===== src/rtl/unary_sched_pkg.sv =====
// Shared types and width helpers for the unary shift scheduler.
// Holds the scheduler state encoding and the magnitude-width helper so that
// the top and its arbiter agree on encodings without repeating arithmetic.
package unary_sched_pkg;

  typedef enum logic [1:0] {
    IDLE  = 2'd0,
    LOAD  = 2'd1,
    DRAIN = 2'd2,
    DONE  = 2'd3
  } sched_state_e;

  // A magnitude must hold 0..N inclusive, hence N+1 codes.
  function automatic int mag_width(input int n);
    return $clog2(n + 1);
  endfunction

  localparam int DEF_N = 16;
  localparam int DEF_R = 4;
  localparam int DEF_W = mag_width(DEF_N);

endpackage


===== src/rtl/unary_shift_sched_rr_arbiter.sv =====
// rr_arbiter: rotating-priority arbiter, search starts at (i_last+1) mod R.
// Latency: purely combinational, zero cycles.
// Backpressure: none; the caller gates the grant with its own state.
// Ports: i_req request vector, i_last previous winner,
//        o_gnt one-hot grant (zero when no request), o_idx encoded winner.
module rr_arbiter #(
  parameter  int R  = 4,
  localparam int IW = (R > 1) ? $clog2(R) : 1
) (
  input  logic [R-1:0]  i_req,
  input  logic [IW-1:0] i_last,
  output logic [R-1:0]  o_gnt,
  output logic [IW-1:0] o_idx
);

  logic [IW-1:0] w_cand;
  logic          w_found;

  always_comb begin
    o_gnt   = '0;
    o_idx   = '0;
    w_cand  = '0;
    w_found = 1'b0;
    // Offsets 1..R visit every requester once, the previous winner last.
    for (int k = 1; k <= R; k++) begin
      w_cand = IW'((int'(i_last) + k) % R);
      if (!w_found && i_req[w_cand]) begin
        w_found       = 1'b1;
        o_gnt[w_cand] = 1'b1;
        o_idx         = w_cand;
      end
    end
  end

endmodule


===== src/rtl/unary_shift_sched.sv =====
// unary_shift_sched: round-robin sequencer serializing one requester's magnitude
//   into a shared SISO unary shift register (N LOAD cycles) and counting the
//   ones drained back (N DRAIN cycles).
// Latency: accept at edge T, done pulse in cycle T+2N+1, next accept at T+2N+2.
// Backpressure: req_ready is one-hot only in IDLE; requesters hold until accepted.
// Ports: clk/reset (sync, active-high); req_valid/req_value/req_ready request side;
//   sh_in/sh_shift drive the shared right-shifting register (reset_n = ~reset,
//   RIGHT=1, owned by the integrating level), sh_out is its LSB; busy, done,
//   done_id, result report the job; err is the sticky loopback mismatch flag.
// Optional: UNARY_SCHED_LOOPBACK_CHECK_EN enables the result-vs-magnitude
//   comparator; without it err is tied low.
module unary_shift_sched
  import unary_sched_pkg::*;
#(
  parameter  int N  = 16,
  parameter  int R  = 4,
  parameter  int W  = mag_width(N),
  localparam int IW = (R > 1) ? $clog2(R) : 1,
  localparam int XW = $clog2(N)
) (
  input  logic          clk,
  input  logic          reset,
  input  logic [R-1:0]  req_valid,
  input  logic [R*W-1:0] req_value,
  output logic [R-1:0]  req_ready,
  output logic          sh_in,
  output logic          sh_shift,
  input  logic          sh_out,
  output logic          busy,
  output logic          done,
  output logic [IW-1:0] done_id,
  output logic [W-1:0]  result,
  output logic          err
);

  sched_state_e  r_state, w_state_nxt;
  logic [XW-1:0] r_idx;
  logic [W-1:0]  r_val, r_ones, r_result;
  logic [IW-1:0] r_id, r_last, r_done_id;
  logic [R-1:0]  w_gnt;
  logic [IW-1:0] w_gnt_idx;
  logic [W-1:0]  w_sel_val, w_sel_sat;
  logic          w_accept, w_idx_last;

  rr_arbiter #(.R(R)) u_arb (
    .i_req  (req_valid),
    .i_last (r_last),
    .o_gnt  (w_gnt),
    .o_idx  (w_gnt_idx)
  );

  // Grant only ever lands on a valid requester, so any ready bit is an accept.
  assign req_ready  = (r_state == IDLE && !reset) ? w_gnt : '0;
  assign w_accept   = |req_ready;
  assign w_idx_last = (r_idx == XW'(N - 1));

  always_comb begin
    w_sel_val = '0;
    for (int i = 0; i < R; i++) begin
      if (w_gnt[i]) w_sel_val = req_value[i*W +: W];
    end
  end

  assign w_sel_sat = (w_sel_val > W'(N)) ? W'(N) : w_sel_val;

  always_ff @(posedge clk) begin
    if (reset) r_state <= IDLE;
    else       r_state <= w_state_nxt;
  end

  always_comb begin
    w_state_nxt = r_state;
    case (r_state)
      IDLE:    if (w_accept)   w_state_nxt = LOAD;
      LOAD:    if (w_idx_last) w_state_nxt = DRAIN;
      DRAIN:   if (w_idx_last) w_state_nxt = DONE;
      DONE:                    w_state_nxt = IDLE;
      default:                 w_state_nxt = IDLE;
    endcase
  end

  always_ff @(posedge clk) begin
    if (reset) begin
      r_idx     <= '0;
      r_val     <= '0;
      r_ones    <= '0;
      r_id      <= '0;
      r_last    <= IW'(R - 1);
      r_result  <= '0;
      r_done_id <= '0;
    end else begin
      case (r_state)
        IDLE: begin
          if (w_accept) begin
            r_val  <= w_sel_sat;
            r_id   <= w_gnt_idx;
            r_last <= w_gnt_idx;
            r_idx  <= '0;
            r_ones <= '0;
          end
        end
        LOAD: r_idx <= w_idx_last ? '0 : r_idx + XW'(1);
        DRAIN: begin
          r_idx  <= w_idx_last ? '0 : r_idx + XW'(1);
          r_ones <= r_ones + W'(sh_out);
          // Publish on the final drain edge so result is a plain register
          // that already holds the full count during the DONE cycle.
          if (w_idx_last) begin
            r_result  <= r_ones + W'(sh_out);
            r_done_id <= r_id;
          end
        end
        default: ;
      endcase
    end
  end

  assign sh_shift = (r_state == LOAD) || (r_state == DRAIN);
  assign sh_in    = (r_state == LOAD) && (W'(r_idx) < r_val);
  assign busy     = (r_state != IDLE);
  assign done     = (r_state == DONE);
  assign done_id  = r_done_id;
  assign result   = r_result;

`ifdef UNARY_SCHED_LOOPBACK_CHECK_EN
  logic r_err;
  always_ff @(posedge clk) begin
    if (reset)                                      r_err <= 1'b0;
    else if (r_state == DONE && r_ones != r_val)    r_err <= 1'b1;
  end
  assign err = r_err;
`else
  assign err = 1'b0;
`endif

endmodule


===== config.mk =====
export PLATFORM = asap7
export DESIGN_NAME = unary_shift_sched
export DESIGN_NICKNAME = d
export VERILOG_FILES = /design/src/rtl/unary_sched_pkg.sv /design/src/rtl/unary_shift_sched_rr_arbiter.sv /design/src/rtl/unary_shift_sched.sv
export SDC_FILE = /design/constraint.sdc
export NUM_CORES = 1
export LEC_CHECK = 0
export BUFFER_PORTS_ARGS = -buffer_cell BUFx3_ASAP7_75t_R
export CAP_MARGIN = 20
export CORE_MARGIN = 2
export CORE_UTILIZATION = 50
export CORNER = WC
export CTS_BUF_LIST = BUFx16f_ASAP7_75t_R
export DETAILED_ROUTE_END_ITERATION = 16
export HOLD_SLACK_MARGIN = 3.0
export PLACE_DENSITY = 0.85
export SETUP_SLACK_MARGIN = 30.0
export SLEW_MARGIN = 30
export SYNTH_ARGS = -nofsm -noshare
export SYNTH_HDL_FRONTEND = slang
export SYNTH_SLANG_ARGS = --single-unit

===== constraint.sdc =====
# times in ps, capacitances in fF
create_clock -name clk -period 360 [get_ports clk]
set_input_delay 72 -clock clk [delete_from_list [all_inputs] [get_ports clk]]
set_output_delay 72 -clock clk [all_outputs]
set_load 1 [all_outputs]

# Word-level counts from Yosys, hierarchy flattened

Cells that the tools add are included.

Word-level logic and storage cells: 101
Register bits: 27

Reductions and logical operators: 25
Order comparisons: 10
Equality and inequality tests: 7
Add/sub/neg operators: 6
Bitwise logic cells: 3
Muxes and demuxes: 42

Operators with widths:

| kind                  | count |
|---|---|
| $mux W5               | 6 |
| $mux W4               | 7 |
| $mux W2               | 7 |
| $lt A2 B3 Y1 const B  | 4 |
| $or A4 B4 Y4          | 3 |
| $mux W1               | 11 |
| $pmux W5 S2           | 1 |
| $logic_and A1 B1 Y1   | 9 |
| $bmux W1 S2           | 4 |
| $demux W1 S2          | 4 |
| $ge A2 B1 Y1 const B  | 4 |
| $pmux W2 S4           | 1 |
| $pmux W4 S2           | 1 |
| $reduce_and A2 Y1     | 4 |
| $ne A2 B2 Y1 const B  | 3 |
| $reduce_bool A2 Y1    | 3 |
| $add A5 B1 Y5         | 1 |
| $gt A5 B5 Y1 const B  | 1 |
| $lt A4 B5 Y1          | 1 |
| $add A2 B1 Y2 const B | 2 |
| $add A2 B2 Y2 const B | 2 |
| $add A4 B1 Y4 const B | 1 |
| $eq A2 B2 Y1 const B  | 2 |
| $eq A4 B4 Y1 const B  | 1 |
| other kinds (7)       | 10 |

# Longest topological paths before layout

Depth in word-level cells: 19
Gate-level depth with buffers: 8

# By module

Synthesis repeated with hierarchy kept, for this count alone.

Cell total of the unflattened synthesis: 242
Area, all modules: 27.804 µm²

Modules (own cells, without submodules):

| module            | times used | area an instance (µm²) | seq. area each (µm²) | cells each |
|---|---|---|---|---|
| unary_shift_sched | 1          | 24.465                 | 7.873                | 210 |
| rr_arbiter        | 1          | 3.339                  | 0.000                | 32 |

# Worst setup path before layout

OpenSTA, ideal clock, no wires.

Path type: register -> output
Start point: register r_idx[0]
End point: output sh_in
Arrival time: 318.9 ps
Slack: -30.9 ps
Buffers on the path: 0
Stages on the path, launching flop included: 7
Path through: DFFHQNx1 INVx1 OR2x2 MAJx2 MAJx2 MAJx2 AOI21x1

Longest elaborated chain between the ends: 2

RTL lines:

| what                   | line                     | text |
|---|---|---|
| from (decl)            | unary_shift_sched.sv:37  | `logic [XW-1:0] r_idx;` |
| from (signal assigned) | unary_shift_sched.sv:102 | `LOAD: r_idx <= w_idx_last ? '0 : r_idx + XW'(1);` |
| from (signal assigned) | unary_shift_sched.sv:104 | `r_idx <= w_idx_last ? '0 : r_idx + XW'(1);` |
| $lt A4 B5 Y1           | unary_shift_sched.sv:119 | `assign sh_in = (r_state == LOAD) && (W'(r_idx) < r_val);` |
| $logic_and A1 B1 Y1    | unary_shift_sched.sv:119 |  |
| to (decl)              | unary_shift_sched.sv:26  | `output logic sh_in,` |

Every way passes these cells.

# Worst setup path in the final report

Same ends and word-level chain as after synthesis.

==> flow_metrics.py <==
metrics = {
    "route": {
        "first_pass_iters": 4,
        "drtIter0Drc": 40,
        "wl_m2_um": 214,
        "m3_length_um": 335,
        "drc": 0,
        "routed_wl_um": 647,
        "via_per_inst": 6.44,
        "vias": 2319,
        "postRouteAntennaNets": 0,
        "wire_per_inst_um": 1.80,
        "route.m4.wl_um": 79,
    },
    "cts": {
        "cts.sinks": 27,
        "cts.hold.buffers_added": 0,
        "path_clk_slew_ps": 17,
        "htreeDepth": 1,
        "cts_root_buffer": "BUFx16f",
        "ctsLongestPathBuffers": 2,
        "clkLatencyLatePin_ps": 52,
        "numCtsBuffers": 3,
        "cts_tree": "done",
    },
    "synthesis": {
        "synth_area_leader_cell": "DFFHQNx1",
        "synth.distinct_cells": 35,
        "syn_area_per_cell_sq_um": 0.122,
        "synth_common_cells": "DFFHQNx1 (27), INVx1 (22), AND2x2 (15), NAND2x1 (15), NOR2x1 (15)",
        "netlist_instances": 218,
        "synth.most_common_cell": "DFFHQNx1",
        "synth_area_leaders": "DFFHQNx1 (30%), OA211x2 (6.1%), AND2x2 (4.9%), NAND2x1 (4.9%), NOR2x1 (4.9%)",
        "synth_top_area_share_pct": 29.6,
        "synth.yosys.seq_area_share_pct": 29.6,
        "synth.yosys.warnings": 1,
        "syn-num-nets": 245,
        "syn_area_sq_um": 26.6,
        "ys.flop_type": "DFFHQNx1",
        "synth-async-reset-ratio_pct": 0,
        "ys_seq_elements": 27,
    },
    "timing": {
        "setup_viol_count_final": 21,
        "rsz0062_at_grt": "yes",
        "slew_headroom_pct": 68.4,
        "setup_ws_ps": -65.5,
        "hold_slack_ps": 85.2,
        "min_period_ps": 426,
        "hold_viol": 0,
        "drv_slew": 0,
        "finalCritPeriodShare_pct": 118,
        "fmax_mhz": 2350,
        "skew_ps": 2.60,
        "worst_pin_slew_ps": 101,
    },
    "finish": {
        "final_layout_size_suffix_gt1_share_pct": 60.1,
        "fin_nets": 336,
        "area_growth_pct": 44.4,
        "fillers": 228,
        "antennaDiodeCount": 0,
    },
    "placed_design": {
        "globalplace.congestion": 0.559,
        "portBuffers": 41,
        "hpwlAfterDp_um": 469,
    },
    "floorplanning": {
        "initial_utilization_pct": 52.3,
        "pin_count": 43,
        "die_h_um": 11.3,
        "chipWidth_um": 11.3,
        "coreArea_sq_um": 50.8,
        "rows": 26,
        "dieArea_sq_um": 127,
    },
    "worst_setup_path": {
        "path_cells": "INVx1 > OR2x2 > MAJx2 > MAJx2 > MAJx2 > AOI21x1 > BUFx3",
        "worst_setup_path_end_kind": "output port",
        "critPathRequiredTime_ps": 288,
        "start_kind": "register",
        "critPathKind": "reg -> out",
        "crit_path_frequent_cell": "MAJx2",
        "r2r_start": "r_last[0]",
        "critPathMaxFanout": 2,
        "r2r_cells": 7,
        "slowest_stage": "DFFHQNx1",
        "critPathLaunch": "r_idx[0]",
        "worstPathArrival_ps": 354,
        "critPathMaxStageDelay_ps": 80,
    },
    "min_path": {
        "hp-class": "in -> reg",
        "min_from": "sh_out",
        "hold_depth": 3,
    },
    "pwr": {
        "power.total_mw": 0.206,
        "vdd_drop_max_mv": 2.39,
        "leakagePower_nw": 586,
        "power_per_cell_area_nw_per_um2": 5360,
    },
    "grt": {
        "grt-ovfl-total": 0,
        "grtUsageTotal_pct": 6.22,
        "grt_max_degree": 15,
        "grt_pass1_wl_um": 1030,
        "grt_pass1_vias": 2251,
    },
    "job": {
        "max_cap_violations": 0,
    },
    "run_status": {
        "violations": "negative setup slack",
        "outcome": "finished with violations",
    },
}
==> kinds of logic after synthesis <==
logic type | share of synthesized area (%)
xor+xnor | 1.81
other cells | 0.165
fa+ha+maj | 1.48
flops | 29.6
simple gates | 27.7
buf+inv | 10.7
compound gates | 28.5
==> through the flow <==
| step | area, sq um | util [%] | setup TNS (ps) | setup WS, ps | std cells |
|---|---|---|---|---|---|
| floorplan | 27.5 | - | -134 | -22.5 | 218 |
| global route | 38.4 | 75.5 | -823 | -78.3 | 360 |
| detailed placement | 33.5 | 66.0 | -317 | -28.1 | 332 |
| CTS | 37.2 | 73.3 | -471 | -64.9 | 354 |
| global placement | 33.5 | 66.0 | -263 | -26.0 | 332 |
| finish | 38.4 | 75.5 | -651 | -65.5 | 360 |
==> flip-flops by register name, indices dropped and copies added (netlist names) <==
register and cells:
r_idx 4, result 5, r_val 5, r_id 2
r_last 2, done_id 2, r_ones 5, r_state 2
==> power breakdown <==
group / leakage, nW / switching [mW] / internal, mW
Combinational: 494 / 0.0239 / 0.0339
Sequential: 71.2 / 0.00236 / 0.0747
Clock: 21.6 / 0.0245 / 0.0456
==> final timing paths <==
path               endpoint  slack, ps
hold / removal    r_ones[0]         85
setup reg to reg   r_val[2]        -45
setup / recovery      sh_in        -66
hold reg to reg   r_ones[4]         97
==> cells in the final DEF (no fill, tap or decap), types with 4 or more instances in the layout <==
cell type  instances
OA21x2            12
NAND2x1           10
BUFx3             50
NOR2x1            11
OR3x1             10
AOI211x1           7
OAI21x1            4
AO21x1            12
OR2x2              6
AO222x2            4
OA211x2           14
AND2x2            11
BUFx2             32
AND2x4             6
AND3x1             6
BUFx6f            22
OR4x1              5
NAND2x2            5
AOI21x1            4
INVx1             22
DFFHQNx1          27
NOR2x2             4
==> per-layer routing <==
layer,global-route usage (%),vias up,share of wire [%]
M1,-,925,-
M2,11.5,1226,33
M3,13.6,142,52
M4,3.46,26,12
M5,1.39,0,2.8
M6,0,0,0
M7,0,-,0
==> critical path, delay by kind of cell, from the launching register on <==
family	cells	cell delay [ps]
buffers and inverters	2	49
AOI/OAI and AO/OA	1	17
and+or+nand+nor	1	37
adders and majority gates	3	118
DFF	1	80
==> final cells by class <==
cell class              count  area, sq um  area share [%]
clock buffers               3        0.962            2.51
well taps                  52         1.52            3.95
inverters                  25         1.25            3.27
tie cells                   1       0.0437           0.114
flip-flops and latches     27         7.87            20.5
multi-input cells         147         16.8            43.7
repair buffers            104         9.91            25.8
clock inverters             1       0.0437           0.114
==> what timing repair did <==
item | in CTS | in global routing
pin swaps | 30 | 23
setup endpoints to repair | 31 | 33
gates resized for setup | 32 | 19
setup buffers | 19 | 8
(Power assumes the default switching activity.)
